## src/rtl/branch_control_unit_if.sv

```systemverilog
// Control bus between the branch control unit and the datapath: the
// instruction/condition inputs plus every register-enable, bus-drive and select line.
interface branch_control_unit_if;
   logic [31:0] IRregister;
   logic        CON;
   logic        PCin, MDRin, Zin, Yin, MARin, IRin, CONin, Rin;
   logic        PCout, MDRout, ZLOout, Cout, Rout;
   logic        Gra, Grb;
   logic        Read, IncPC;
   logic        Run;

   modport master (
      input  IRregister, CON,
      output PCin, MDRin, Zin, Yin, MARin, IRin, CONin, Rin,
      output PCout, MDRout, ZLOout, Cout, Rout,
      output Gra, Grb, Read, IncPC, Run
   );

   modport slave (
      output IRregister, CON,
      input  PCin, MDRin, Zin, Yin, MARin, IRin, CONin, Rin,
      input  PCout, MDRout, ZLOout, Cout, Rout,
      input  Gra, Grb, Read, IncPC, Run
   );
endinterface

```

## src/rtl/branch_control_unit.sv

```systemverilog
// Moore control sequencer for fetch, br, jr, jal, nop and halt instructions.
// Outputs decode from the present state only; BR6 passes CON through to PCin.
module branch_control_unit (
   input  logic                   Clock,
   input  logic                   Reset_n,
   branch_control_unit_if.master  bus
);

   typedef enum logic [3:0] {
      RST, F0, F1, F2, DEC,
      BR3, BR4, BR5, BR6,
      JR3, JAL3, JAL4, HALT
   } state_t;

   localparam logic [4:0] OP_BR   = 5'b10010;
   localparam logic [4:0] OP_JR   = 5'b10011;
   localparam logic [4:0] OP_JAL  = 5'b10100;
   localparam logic [4:0] OP_HALT = 5'b11011;

   state_t     state, state_nxt;
   logic [4:0] opcode;
   logic       unused_ir;

   assign opcode    = bus.IRregister[31:27];
   assign unused_ir = ^bus.IRregister[26:0];

   always_ff @(posedge Clock) begin
      if (!Reset_n) state <= RST;
      else          state <= state_nxt;
   end

   // IR is loaded on the F2->DEC edge, so the opcode is only valid during DEC.
   always_comb begin
      state_nxt = state;
      unique case (state)
         RST:  state_nxt = F0;
         F0:   state_nxt = F1;
         F1:   state_nxt = F2;
         F2:   state_nxt = DEC;
         DEC: begin
            unique case (opcode)
               OP_BR:   state_nxt = BR3;
               OP_JR:   state_nxt = JR3;
               OP_JAL:  state_nxt = JAL3;
               OP_HALT: state_nxt = HALT;
               default: state_nxt = F0;
            endcase
         end
         BR3:  state_nxt = BR4;
         BR4:  state_nxt = BR5;
         BR5:  state_nxt = BR6;
         BR6:  state_nxt = F0;
         JR3:  state_nxt = F0;
         JAL3: state_nxt = JAL4;
         JAL4: state_nxt = F0;
         HALT: state_nxt = HALT;
         default: state_nxt = RST;
      endcase
   end

   always_comb begin
      bus.PCin   = 1'b0;
      bus.MDRin  = 1'b0;
      bus.Zin    = 1'b0;
      bus.Yin    = 1'b0;
      bus.MARin  = 1'b0;
      bus.IRin   = 1'b0;
      bus.CONin  = 1'b0;
      bus.Rin    = 1'b0;
      bus.PCout  = 1'b0;
      bus.MDRout = 1'b0;
      bus.ZLOout = 1'b0;
      bus.Cout   = 1'b0;
      bus.Rout   = 1'b0;
      bus.Gra    = 1'b0;
      bus.Grb    = 1'b0;
      bus.Read   = 1'b0;
      bus.IncPC  = 1'b0;
      bus.Run    = (state != RST) && (state != HALT);
      unique case (state)
         F0: begin
            bus.PCout = 1'b1;
            bus.MARin = 1'b1;
            bus.IncPC = 1'b1;
            bus.Zin   = 1'b1;
         end
         F1: begin
            bus.Read  = 1'b1;
            bus.MDRin = 1'b1;
            bus.PCin  = 1'b1;
         end
         F2: begin
            bus.MDRout = 1'b1;
            bus.IRin   = 1'b1;
         end
         BR3: begin
            bus.Gra   = 1'b1;
            bus.Rout  = 1'b1;
            bus.CONin = 1'b1;
         end
         BR4: begin
            bus.PCout = 1'b1;
            bus.Yin   = 1'b1;
         end
         BR5: begin
            bus.Cout = 1'b1;
            bus.Zin  = 1'b1;
         end
         BR6: begin
            bus.ZLOout = 1'b1;
            bus.PCin   = bus.CON;
         end
         JR3, JAL4: begin
            bus.Gra  = 1'b1;
            bus.Rout = 1'b1;
            bus.PCin = 1'b1;
         end
         JAL3: begin
            bus.PCout = 1'b1;
            bus.Grb   = 1'b1;
            bus.Rin   = 1'b1;
         end
         default: ;
      endcase
   end

endmodule

```

## src/flat_wrapper.sv

```systemverilog
// flat-port wrapper written by rule: the top's interface ports become plain ports
module branch_control_unit_flat 
  (Clock, Reset_n, bus_IRregister, bus_CON, bus_PCin, bus_MDRin, bus_Zin, bus_Yin, bus_MARin, bus_IRin, bus_CONin, bus_Rin, bus_PCout, bus_MDRout, bus_ZLOout, bus_Cout, bus_Rout, bus_Gra, bus_Grb, bus_Read, bus_IncPC, bus_Run);
  branch_control_unit_if bus_i ();
  input  logic Clock;
  input  logic Reset_n;
  input wire logic [$bits(bus_i.IRregister)-1:0] bus_IRregister;
  input wire logic [$bits(bus_i.CON)-1:0] bus_CON;
  output wire logic [$bits(bus_i.PCin)-1:0] bus_PCin;
  output wire logic [$bits(bus_i.MDRin)-1:0] bus_MDRin;
  output wire logic [$bits(bus_i.Zin)-1:0] bus_Zin;
  output wire logic [$bits(bus_i.Yin)-1:0] bus_Yin;
  output wire logic [$bits(bus_i.MARin)-1:0] bus_MARin;
  output wire logic [$bits(bus_i.IRin)-1:0] bus_IRin;
  output wire logic [$bits(bus_i.CONin)-1:0] bus_CONin;
  output wire logic [$bits(bus_i.Rin)-1:0] bus_Rin;
  output wire logic [$bits(bus_i.PCout)-1:0] bus_PCout;
  output wire logic [$bits(bus_i.MDRout)-1:0] bus_MDRout;
  output wire logic [$bits(bus_i.ZLOout)-1:0] bus_ZLOout;
  output wire logic [$bits(bus_i.Cout)-1:0] bus_Cout;
  output wire logic [$bits(bus_i.Rout)-1:0] bus_Rout;
  output wire logic [$bits(bus_i.Gra)-1:0] bus_Gra;
  output wire logic [$bits(bus_i.Grb)-1:0] bus_Grb;
  output wire logic [$bits(bus_i.Read)-1:0] bus_Read;
  output wire logic [$bits(bus_i.IncPC)-1:0] bus_IncPC;
  output wire logic [$bits(bus_i.Run)-1:0] bus_Run;
  assign bus_i.IRregister = bus_IRregister;
  assign bus_i.CON = bus_CON;
  assign bus_PCin = bus_i.PCin;
  assign bus_MDRin = bus_i.MDRin;
  assign bus_Zin = bus_i.Zin;
  assign bus_Yin = bus_i.Yin;
  assign bus_MARin = bus_i.MARin;
  assign bus_IRin = bus_i.IRin;
  assign bus_CONin = bus_i.CONin;
  assign bus_Rin = bus_i.Rin;
  assign bus_PCout = bus_i.PCout;
  assign bus_MDRout = bus_i.MDRout;
  assign bus_ZLOout = bus_i.ZLOout;
  assign bus_Cout = bus_i.Cout;
  assign bus_Rout = bus_i.Rout;
  assign bus_Gra = bus_i.Gra;
  assign bus_Grb = bus_i.Grb;
  assign bus_Read = bus_i.Read;
  assign bus_IncPC = bus_i.IncPC;
  assign bus_Run = bus_i.Run;
  branch_control_unit u_core (.Clock(Clock), .Reset_n(Reset_n), .bus(bus_i));
endmodule
```

## config.mk

```make
export PLATFORM = asap7
export DESIGN_NAME = branch_control_unit_flat
export DESIGN_NICKNAME = d
export VERILOG_FILES = /design/src/rtl/branch_control_unit_if.sv /design/src/rtl/branch_control_unit.sv /design/src/flat_wrapper.sv
export SDC_FILE = /design/constraint.sdc
export NUM_CORES = 1
export LEC_CHECK = 0
export ABC_AREA = 1
export BUFFER_PORTS_ARGS = -buffer_cell BUFx2_ASAP7_75t_R
export CORE_UTILIZATION = 30
export CORNER = BC
export CTS_BUF_LIST = BUFx8_ASAP7_75t_R
export CTS_CLUSTER_DIAMETER = 15
export CTS_CLUSTER_SIZE = 12
export DETAILED_ROUTE_END_ITERATION = 7
export RECOVER_POWER = 100
export SLEW_MARGIN = 20
export SYNTH_ARGS = -nofsm -noshare
export SYNTH_HDL_FRONTEND = slang
export SYNTH_SLANG_ARGS = --single-unit
```

## constraint.sdc

```tcl
# times in ps, capacitances in fF
create_clock -name Clock -period 330 [get_ports Clock]
set_input_delay 16.5 -clock Clock [delete_from_list [all_inputs] [get_ports Clock]]
set_output_delay 16.5 -clock Clock [all_outputs]
set_load 1 [all_outputs]
```

==> summary.md, run 1 <==
| Metric | Value |
|---|---|
| Status | `completed` |
| Clock Path Buffers | `2` |
| Area grow syn2layout | `33.8%` |
| Crit path time final | `191 ps` |
| Syn Area/Cell | `0.107 um^2` |
| Largest cells by area after synthesis | `DFFHQNx1, NOR2x1, NAND2x1` |
| Critical path peak fanout | `5` |
| Worst R2R Path Depth | `6` |
| Final net count | `133` |
| Synth area leader | `DFFHQNx1` |
| Power density cells | `9440 nW/um^2` |
| Setup crit end kind | `output pin` |
| CTS tree | `done` |
| IO Count | `53` |
| Hold_buf cts | `0` |
| Final TNS setup | `0 ps` |
| Async set-reset flop share out of synthesis | `0%` |
| Placed insts | `129` |
| Num CTS Buffers | `3` |
| M4 WL | `roughly 18 um` |
| Worst setup path class | `reg2out` |
| Die H | `7.13 um` |
| Hold Path Class | `in2reg` |
| Proportion of netlist area held by the largest area contributor | `14.8%` |
| M3 WL post-DR | `~66 um` |
| Iter 0 DRT Violations | `11` |
| Syn_nets | `109` |
| Number of port buffers | `25` |
| Wl on M2 | `54 um` |
| Sequential area share after synthesis | `14.8%` |
| Worst-Skew Late Latency | `30 ps` |
| Post-synthesis simple-gate area fraction | `a little over half` |
| Synthesis Warnings | `1` |
| GR Layer Usage M4 | `1.67%` |
| Die X | `7.13 um` |
| Routed vias | `approximately 610` |
| Clk_skew | `0.263 ps` |
| VDD IR max | `~3200 uV` |
| Filler cells | `around 140` |
| Die area | `about 50 um^2` |
| Setup Buffers After CTS | `0` |
| Crit-path leading delay family | `flip-flops` |
| Bufs and invs on worst path | `3` |
| Largest net degree at the start of global routing | `8` |
| Final wirelength | `around 150 um` |
| Complex-gate fraction of the synthesized area | `15.9%` |
| Max reg flops | `4` |
| Initial core utilization | `32.0%` |
| Yosys reg bits | `4` |
| Ys flop type | `DFFHQNx1` |
| Resized Gates After CTS | `0` |
| First-pass GRT wire length | `260 um` |
| Sequential cell area | `between 1 and 1.5 um^2` |
| RD Place Congestion | `0.468` |
| XOR/XNOR share of the synthesized area | `2.03%` |
| Multi-input gate area | `5.41 um^2` |
| Worst slew pin tran | `56.2 ps` |
| Wire length per cell | `1.10 um` |
| Largest family of logic cells by synthesized area | `simple AND/OR/NAND/NOR gates` |
| Share of layout cells above drive strength 1 | `45.8%` |
| FMAX | `5.23 GHz` |
| Grt M3 use | `7.42%` |
| Row cnt | `18` |
| M2 Usage GRT | `8.28%` |
| H-tree depth | `1` |
| Worst hold stages | `3` |
| Max_cap viols | `0` |
| Clock transition at path regs | `6 ps` |
| Core Region | `about 25 um^2` |
| Synth cell types | `21` |
| Arr. time, crit path | `175 ps` |
| Post-synth top cells | `NOR2x1, INVx1, NAND2x1` |
| Largest Register | `u_core.state` |
| FF-to-FF Start | `u_core.state[3]` |
| RSZ-0062 raised after global routing | `no` |
| Fin crit share | `58.0%` |
| Most Crowded Layer GR | `M2` |
| Largest stage delay, worst path | `56 ps` |
| DRC Markers | `0` |
| Post-synthesis adder-cell area fraction | `0%` |
| Worst hold path endpoint | `u_core.state[1]` |
| ANT cells | `0` |
| Relative slew slack | `82.4%` |
| CTS sink count | `4` |
| Startpoint Class | `flop` |
| Crit-path cells | `INVx4 > NOR2x1 > NAND2x2 > INVx1 > AO21x1 > BUFx2` |
| Gr usage total | `under 10%` |
| WP data required | `314 ps` |
| HP Start | `Reset_n` |
| Reg2Reg Setup Slack | `between 150 and 200 ps` |
| Final Non-Filler Cells | `132` |
| Static Leak | `slightly below 7 nW` |
| Slew Viols, Final | `0` |
| Most frequent cell after synthesis | `NOR2x1` |
| Number of global-route vias before repair | `668` |
| Grt ovf | `0` |
| Largest regs | `u_core.state x4` |
| DR pass1 iterations | `2` |
| Via-to-Cell Ratio | `4.58` |
| Root Buffer | `BUFx8` |
| Mapped Area | `7.89 um^2` |
| ANT nets after route | `0` |
| Slowest-stage cell, CP | `DFFHQNx1` |
| Design Power | `between 0.00009 and 0.0001 W` |
| Detailed placement HPWL | `135 um` |
| Final setup fails | `0` |
| Final hold violations | `0` |
| Reg-to-reg endpoint | `u_core.state[0]` |
| Post-Syn Instances | `between 70 and 80` |
## worst register-to-register path, delay by kind of cell, from the launching register on
family                 cells  stage delay (ps)
AND/OR/NAND/NOR            3               61
flip-flops                 1               56
buffers and inverters      2               28
AO/OA/AOI/OAI              1                8
## worst max-delay path by stage
stage,from,slack (ps),end,cells after the start
3_5_place_dp,u_core.state[3],174,bus_Zin,6
4_1_cts,u_core.state[3],142,bus_Zin,6
6_report,u_core.state[3],139,bus_Zin,6
2_1_floorplan,u_core.state[3],191,u_core.state[3],6
3_3_place_gp,u_core.state[3],174,bus_Zin,6
5_1_grt,u_core.state[3],133,bus_Zin,6
## stage by stage
stage               hold WS, ps  cell area, um^2  util (%)  worst slack [ps]
finish                     2.01             10.6      42.8               139
global route               3.27             10.6      42.8               133
CTS                        2.44             10.8      43.7               142
detailed placement         34.4             10.2      41.5               174
global placement           34.2             10.2      41.5               174
floorplan                  19.6             7.89         -               191
## power breakdown
| group | internal [W] | switching (W) | total, W |
|---|---|---|---|
| clock | 0.0000408 | 0.00000813 | 0.0000489 |
| combinational | 0.0000141 | 0.0000142 | 0.0000282 |
| sequential | 0.0000201 | 0.00000244 | 0.0000225 |
| total | 0.0000749 | 0.0000247 | 0.0000997 |
## cell families after synthesis
group                  after synthesis
flip-flops                           4
buffers and inverters               18
AND/OR/NAND/NOR                     39
AO/OA/AOI/OAI                       12
XOR/XNOR                             1
## area by class of cell
class / count / area share, %
clock buffer: 3 / 4.97
inverter: 12 / 5.52
multi-input combinational: 52 / 51.2
sequential: 4 / 11.0
tap: 36 / 9.94
timing repair buffer: 25 / 17.3
## cells in the final DEF (no fill, tap or decap), types with 2 or more instances in the layout
cell type | synthesis | layout
NAND2x1 | 7 | 8
AOI21x1 | 5 | 5
AND2x4 | 3 | 2
NOR2x1 | 8 | 9
AO21x1 | 5 | 5
OAI21x1 | 2 | 2
INVx1 | 7 | 10
NAND3x1 | 3 | 3
NOR2x2 | 3 | 2
BUFx2 | 5 | 25
AND2x2 | 6 | 7
DFFHQNx1 | 4 | 4
BUFx8 | 0 | 3
AND3x1 | 4 | 4
## routing by layer
metal | share of wire [%] | vias to the layer above
M6 | 0 | 0
M7 | 0 | -
M1 | - | 269
M4 | 12 | 7
M2 | 37 | 295
M3 | 46 | 34
M5 | 3.4 | 0
Power figures use the tool's default switching activity.
==> run 2: changes to the inputs <==
==> constraint.sdc (replaced) <==
# times in ps, capacitances in fF
create_clock -name Clock -period 200 [get_ports Clock]
set_input_delay 10 -clock Clock [delete_from_list [all_inputs] [get_ports Clock]]
set_output_delay 10 -clock Clock [all_outputs]
set_load 1 [all_outputs]
==> summary.md, run 2 (synthesis gave the netlist of run 1 again) <==
| Metric | Value |
|---|---|
| Status | `completed (unchanged)` |
| Filler cells | `138 (was 136)` |
| Setup crit end kind | `output pin (unchanged)` |
| CTS tree | `done (unchanged)` |
| Die X | `7.13 um (unchanged)` |
| H-tree depth | `1 (unchanged)` |
| Die H | `7.13 um (unchanged)` |
| Final setup fails | `0 (unchanged)` |
| Critical path peak fanout | `5 (unchanged)` |
| FMAX | `5.41 GHz` |
| Post-route cell area | `10.6 um^2 (about the same)` |
| Final worst slack | `15.1 ps (was 139 ps)` |
| Max_cap viols | `0 (unchanged)` |
| CTS sink count | `4 (unchanged)` |
| Final wirelength | `145 um (unchanged)` |
| Clk_skew | `0.263 ps (unchanged)` |
| Wire length per cell | `1.09 um (was 1.10 um)` |
| Detailed placement HPWL | `135 um (unchanged)` |
| Power density cells | `15500 nW/um^2 (was 9440 nW/um^2)` |
| Die area | `50.8 um^2 (unchanged)` |
| DRC Markers | `0 (unchanged)` |
| Routed vias | `604 (was 605)` |
| Most frequent cells in the layout | `BUFx2, INVx1, NOR2x1 (unchanged)` |
| Power share of the clock group | `49.0% (was 49.1%)` |
| Crit path time final | `185 ps` |
| Resized Gates After CTS | `0 (unchanged)` |
| Final TNS setup | `0 ps (unchanged)` |
| Worst slew pin tran | `56.2 ps (about the same)` |
| Largest net degree at the start of global routing | `8 (unchanged)` |
| Iter 0 DRT Violations | `13 (was 11)` |
| Slew Viols, Final | `0 (unchanged)` |
| Fin crit share | `92.4%` |
| Post-DP Area | `10.2 um^2 (unchanged)` |
| RD Place Congestion | `0.468 (unchanged)` |
| Max reg flops | `4 (unchanged)` |
| Cell internal pwr | `0.000124 W (was 0.0000749 W)` |
| WP data required | `190 ps (was 314 ps)` |
| Gate power share | `28.5% (was 28.3%)` |
| Largest Register | `u_core.state (unchanged)` |
| VDD IR max | `5250 uV (was 3180 uV)` |
| Root Buffer | `BUFx8 (unchanged)` |
| Grt ovf | `0 (unchanged)` |
| Core Region | `24.7 um^2 (unchanged)` |
| Pre-CTS setup slack | `50.7 ps (was 174 ps)` |
| Share of layout cells above drive strength 1 | `46.4% (was 45.8%)` |
| Worst-Skew Late Latency | `30 ps (about the same)` |
| NetSw | `0.0000410 W (was 0.0000247 W)` |
| Final net count | `134 (was 133)` |
| Relative slew slack | `82.4% (about the same)` |
| Commonest non-fill, non-tap cell in the layout | `BUFx2 (unchanged)` |
| IO Count | `53 (unchanged)` |
| Initial core utilization | `32.0% (unchanged)` |
| Area grow syn2layout | `34.7% (was 33.8%)` |
| Arr. time, crit path | `175 ps (about the same)` |
| Number of port buffers | `25 (unchanged)` |
| Number of global-route vias before repair | `668 (unchanged)` |
| Seq pwr share | `22.5% (was 22.6%)` |
| Sw frac | `24.8% (about the same)` |
| ANT cells | `0 (unchanged)` |
| First-pass GRT wire length | `260 um (unchanged)` |
| Clock Path Buffers | `2 (unchanged)` |
| ANT nets after route | `0 (unchanged)` |
| Startpoint Class | `flop (unchanged)` |
| Hold Path Class | `in2reg (unchanged)` |
| Num CTS Buffers | `3 (unchanged)` |
| Final hold violations | `0 (unchanged)` |
| Gr usage total | `3.95% (unchanged)` |
| Via-to-Cell Ratio | `4.54 (was 4.58)` |
| RSZ-0062 raised after global routing | `no (unchanged)` |
| DR pass1 iterations | `2 (unchanged)` |
| Largest regs | `u_core.state x4 (unchanged)` |
| Clock transition at path regs | `6 ps (about the same)` |
| Static Leak | `6.84 nW (was 6.79 nW)` |
| Row cnt | `18 (unchanged)` |
| Worst setup path class | `reg2out (unchanged)` |
-- run 2: cell types whose count changed in the layout (fill, tap and decap cells not counted), sizes merged --
cell and change:
BUF +1
-- run 2: layer usage --
metal  up-vias  global-route usage (%)  routed length, um
M6           0                       0                  0
M3          30                    7.42                 67
M5           0                    1.96                  5
M1         271                       -                  -
M7           -                       0                  0
M2         296                    8.28                 56
M4           7                    1.67                 16
-- run 2: stage by stage --
stage	std cells	util, %	power, W	hold WS, ps
after detailed placement	129	41.5	0.0000864	27.9
after CTS	133	44.0	0.000168	7.78
after floorplan	74	-	0.0000733	13.1
after global routing	133	43.1	0.000171	8.77
after global placement	129	41.5	0.0000860	27.7
final	133	43.1	0.000165	7.48
-- run 2: area by class of cell --
class                      count  area, um^2  area share [%]
multi-input combinational     52        5.41            50.9
timing repair buffer          26        1.90            17.8
sequential                     4        1.17            11.0
tap                           36        1.05            9.88
inverter                      12       0.583            5.49
clock buffer                   3       0.525            4.94
-- run 2: power by group through the flow --
| stage | logic, W | registers (W) | clock network (W) |
|---|---|---|---|
| after floorplan | 0.0000362 | 0.0000370 | 0 |
| after global placement | 0.0000480 | 0.0000380 | 0 |
| after detailed placement | 0.0000484 | 0.0000381 | 0 |
| after CTS | 0.0000488 | 0.0000375 | 0.0000816 |
| after global routing | 0.0000498 | 0.0000374 | 0.0000835 |
| final | 0.0000471 | 0.0000371 | 0.0000808 |
-- run 2: worst max-delay path, stage by stage (launching register included) --
cell and delay [ps]:
DFFHQNx1 56, INVx4 12, NOR2x1 20, NAND2x2 15
INVx1 9, AO21x1 16, BUFx2 14
-- run 2: worst paths after layout --
| kind | start | to | slack (ps) | cells after the start |
|---|---|---|---|---|
| worst min register to register | u_core.state[3] | u_core.state[1] | 63 | 2 |
| worst min-delay path | Reset_n | u_core.state[1] | 7 | 4 |
| worst max-delay path | u_core.state[3] | bus_Zin | 15 | 6 |
| worst max register to register | u_core.state[3] | u_core.state[0] | 41 | 6 |
-- run 2: repair_timing --
item	4_1_cts	5_1_grt
hold endpoints to repair	4	0
hold buffers	1	0
setup endpoints to repair	0	0
setup buffers	0	0
==> run 3: changes to the inputs <==
--- a/config.mk
+++ b/config.mk
@@ -7,12 +7,14 @@
 export LEC_CHECK = 0
 export ABC_AREA = 1
 export BUFFER_PORTS_ARGS = -buffer_cell BUFx2_ASAP7_75t_R
+export CAP_MARGIN = 20
 export CORE_UTILIZATION = 30
 export CORNER = BC
 export CTS_BUF_LIST = BUFx8_ASAP7_75t_R
 export CTS_CLUSTER_DIAMETER = 15
 export CTS_CLUSTER_SIZE = 12
 export DETAILED_ROUTE_END_ITERATION = 7
+export PLACE_DENSITY = 0.72
 export RECOVER_POWER = 100
 export SLEW_MARGIN = 20
 export SYNTH_ARGS = -nofsm -noshare
==> summary.md, run 3 (synthesis gave the netlist of run 1 again) <==
| Metric | Value |
|---|---|
| Status | `completed (unchanged)` |
| Final setup fails | `0 (unchanged)` |
| Num CTS Buffers | `3 (unchanged)` |
| First-pass GRT wire length | `259 um (was 260 um)` |
| Commonest non-fill, non-tap cell in the layout | `BUFx2 (unchanged)` |
| Crit path time final | `188 ps (was 185 ps)` |
| Gr usage total | `3.97% (was 3.95%)` |
| Power density cells | `15500 nW/um^2 (about the same)` |
| IO Count | `53 (unchanged)` |
| DRC Markers | `0 (unchanged)` |
| CTS tree | `done (unchanged)` |
| Final net count | `134 (unchanged)` |
| Relative slew slack | `82.6% (was 82.4%)` |
| Number of global-route vias before repair | `640 (was 668)` |
| Largest regs | `u_core.state x4 (unchanged)` |
| Core Region | `24.7 um^2 (unchanged)` |
| Setup Buffers After CTS | `0 (unchanged)` |
| M3 WL post-DR | `69 um (was 67 um)` |
| Area grow syn2layout | `35.7% (was 34.7%)` |
| ANT nets after route | `0 (unchanged)` |
| Grt ovf | `0 (unchanged)` |
| Worst slew pin tran | `55.6 ps (was 56.2 ps)` |
| Setup crit end kind | `output pin (unchanged)` |
| RD Place Congestion | `0.464 (was 0.468)` |
| Largest net degree at the start of global routing | `8 (unchanged)` |
| Critical path peak fanout | `5 (unchanged)` |
| Slowest-stage cell, CP | `DFFHQNx1 (unchanged)` |
| NetSw | `0.0000421 W (was 0.0000410 W)` |
| Detailed placement HPWL | `140 um (was 135 um)` |
| Die area | `50.8 um^2 (unchanged)` |
| Static Leak | `6.94 nW (was 6.84 nW)` |
| Final TNS setup | `0 ps (unchanged)` |
| Max_cap viols | `0 (unchanged)` |
| Power share of the clock group | `49.0% (about the same)` |
| Startpoint Class | `flop (unchanged)` |
| CTS sink count | `4 (unchanged)` |
| Sw frac | `25.3% (was 24.8%)` |
| VDD IR max | `5840 uV (was 5250 uV)` |
| Wl on M2 | `58 um (was 56 um)` |
| Gate power share | `28.7% (was 28.5%)` |
| Root Buffer | `BUFx8 (unchanged)` |
| Crit-path leading delay family | `flip-flops (unchanged)` |
| Via-to-Cell Ratio | `4.62 (was 4.54)` |
| RSZ-0062 raised after global routing | `no (unchanged)` |
| Bufs and invs on worst path | `3 (unchanged)` |
| Crit-path cells | `INVx4 > NOR2x1 > NAND2x2 > INVx2 > AO21x1 > BUFx2 (was INVx4 > NOR2x1 > NAND2x2 > INVx1 > AO21x1 > BUFx2)` |
| ANT cells | `0 (unchanged)` |
| Final Util | `43.4% (was 43.1%)` |
| Clock Path Buffers | `2 (unchanged)` |
| M4 WL | `17 um (was 16 um)` |
| Cell internal pwr | `0.000124 W (about the same)` |
| Most frequent cells in the layout | `BUFx2, NOR2x1, INVx1 (was BUFx2, INVx1, NOR2x1)` |
| Worst hold slack | `7.19 ps (was 7.48 ps)` |
| Final wirelength | `151 um (was 145 um)` |
| Row cnt | `18 (unchanged)` |
| Arr. time, crit path | `178 ps (was 175 ps)` |
| WP data required | `190 ps (about the same)` |
| Slew Viols, Final | `0 (unchanged)` |
| Largest stage delay, worst path | `56 ps (about the same)` |
| Filler cells | `141 (was 138)` |
| Routed vias | `614 (was 604)` |
| Design Power | `0.000166 W (was 0.000165 W)` |
| Wire length per cell | `1.14 um (was 1.09 um)` |
| Worst setup path class | `reg2out (unchanged)` |
| Final hold violations | `0 (unchanged)` |
| Max reg flops | `4 (unchanged)` |
| Hold Path Class | `in2reg (unchanged)` |
| Die X | `7.13 um (unchanged)` |
| Fin crit share | `93.9% (was 92.4%)` |
| Initial core utilization | `32.0% (unchanged)` |
| Number of port buffers | `25 (unchanged)` |
| Post-DP Area | `10.2 um^2 (unchanged)` |
| Iter 0 DRT Violations | `11 (was 13)` |
| Clk_skew | `0.545 ps (was 0.263 ps)` |
| Post-route cell area | `10.7 um^2 (was 10.6 um^2)` |
| Die H | `7.13 um (unchanged)` |
| H-tree depth | `1 (unchanged)` |
| Clock transition at path regs | `7 ps (was 6 ps)` |
| Seq pwr share | `22.3% (was 22.5%)` |
| DR pass1 iterations | `2 (unchanged)` |
| FMAX | `5.32 GHz (was 5.41 GHz)` |
| Worst-Skew Late Latency | `31 ps (was 30 ps)` |
| Largest Register | `u_core.state (unchanged)` |
| Share of layout cells above drive strength 1 | `48.5% (was 46.4%)` |
-- run 3: path summary, 6_finish.rpt --
kind	start	to	slack, ps	cells past startpoint
hold reg to reg	u_core.state[3]	u_core.state[1]	62	2
hold / removal	Reset_n	u_core.state[3]	7	4
setup reg to reg	u_core.state[3]	u_core.state[0]	45	6
setup / recovery	u_core.state[3]	bus_Zin	12	6
-- run 3: power groups by stage --
stage | logic (W) | registers, W | clock network [W]
2_1_floorplan | 0.0000362 | 0.0000370 | 0
3_3_place_gp | 0.0000478 | 0.0000379 | 0
3_5_place_dp | 0.0000485 | 0.0000380 | 0
4_1_cts | 0.0000489 | 0.0000375 | 0.0000817
5_1_grt | 0.0000503 | 0.0000373 | 0.0000838
6_report | 0.0000477 | 0.0000371 | 0.0000814
-- run 3: layer usage --
layer	vias up	GRT usage (%)	part of all wire, %
M1	271	-	-
M2	305	7.63	38
M3	32	7.86	46
M4	6	2.59	11
M5	0	1.28	2.6
M6	0	0	0
M7	-	0	0
-- run 3: layout make-up --
class	count	area (um^2)	area share (%)
clock buffers	3	0.525	4.90
inverters	12	0.598	5.59
multi-input cells	52	5.47	51.1
flip-flops and latches	4	1.17	10.9
well taps	36	1.05	9.81
repair buffers	26	1.90	17.7
-- run 3: worst min-delay path, cell delays in order --
cell,delay (ps)
BUFx2,10
BUFx2,13
OAI21x1,8
AOI21x1,7
-- run 3: metrics by stage --
stage                     instances  worst slack [ps]
final                           133              12.2
after detailed placement        129              51.2
after floorplan                  74              61.3
after global routing            133              7.02
after global placement          129              51.6
after CTS                       133              18.7
-- run 3: what timing repair did --
item	4_1_cts	5_1_grt
hold buffers	1	0
gates resized for setup	0	0
endpoints found under the hold margin	4	0
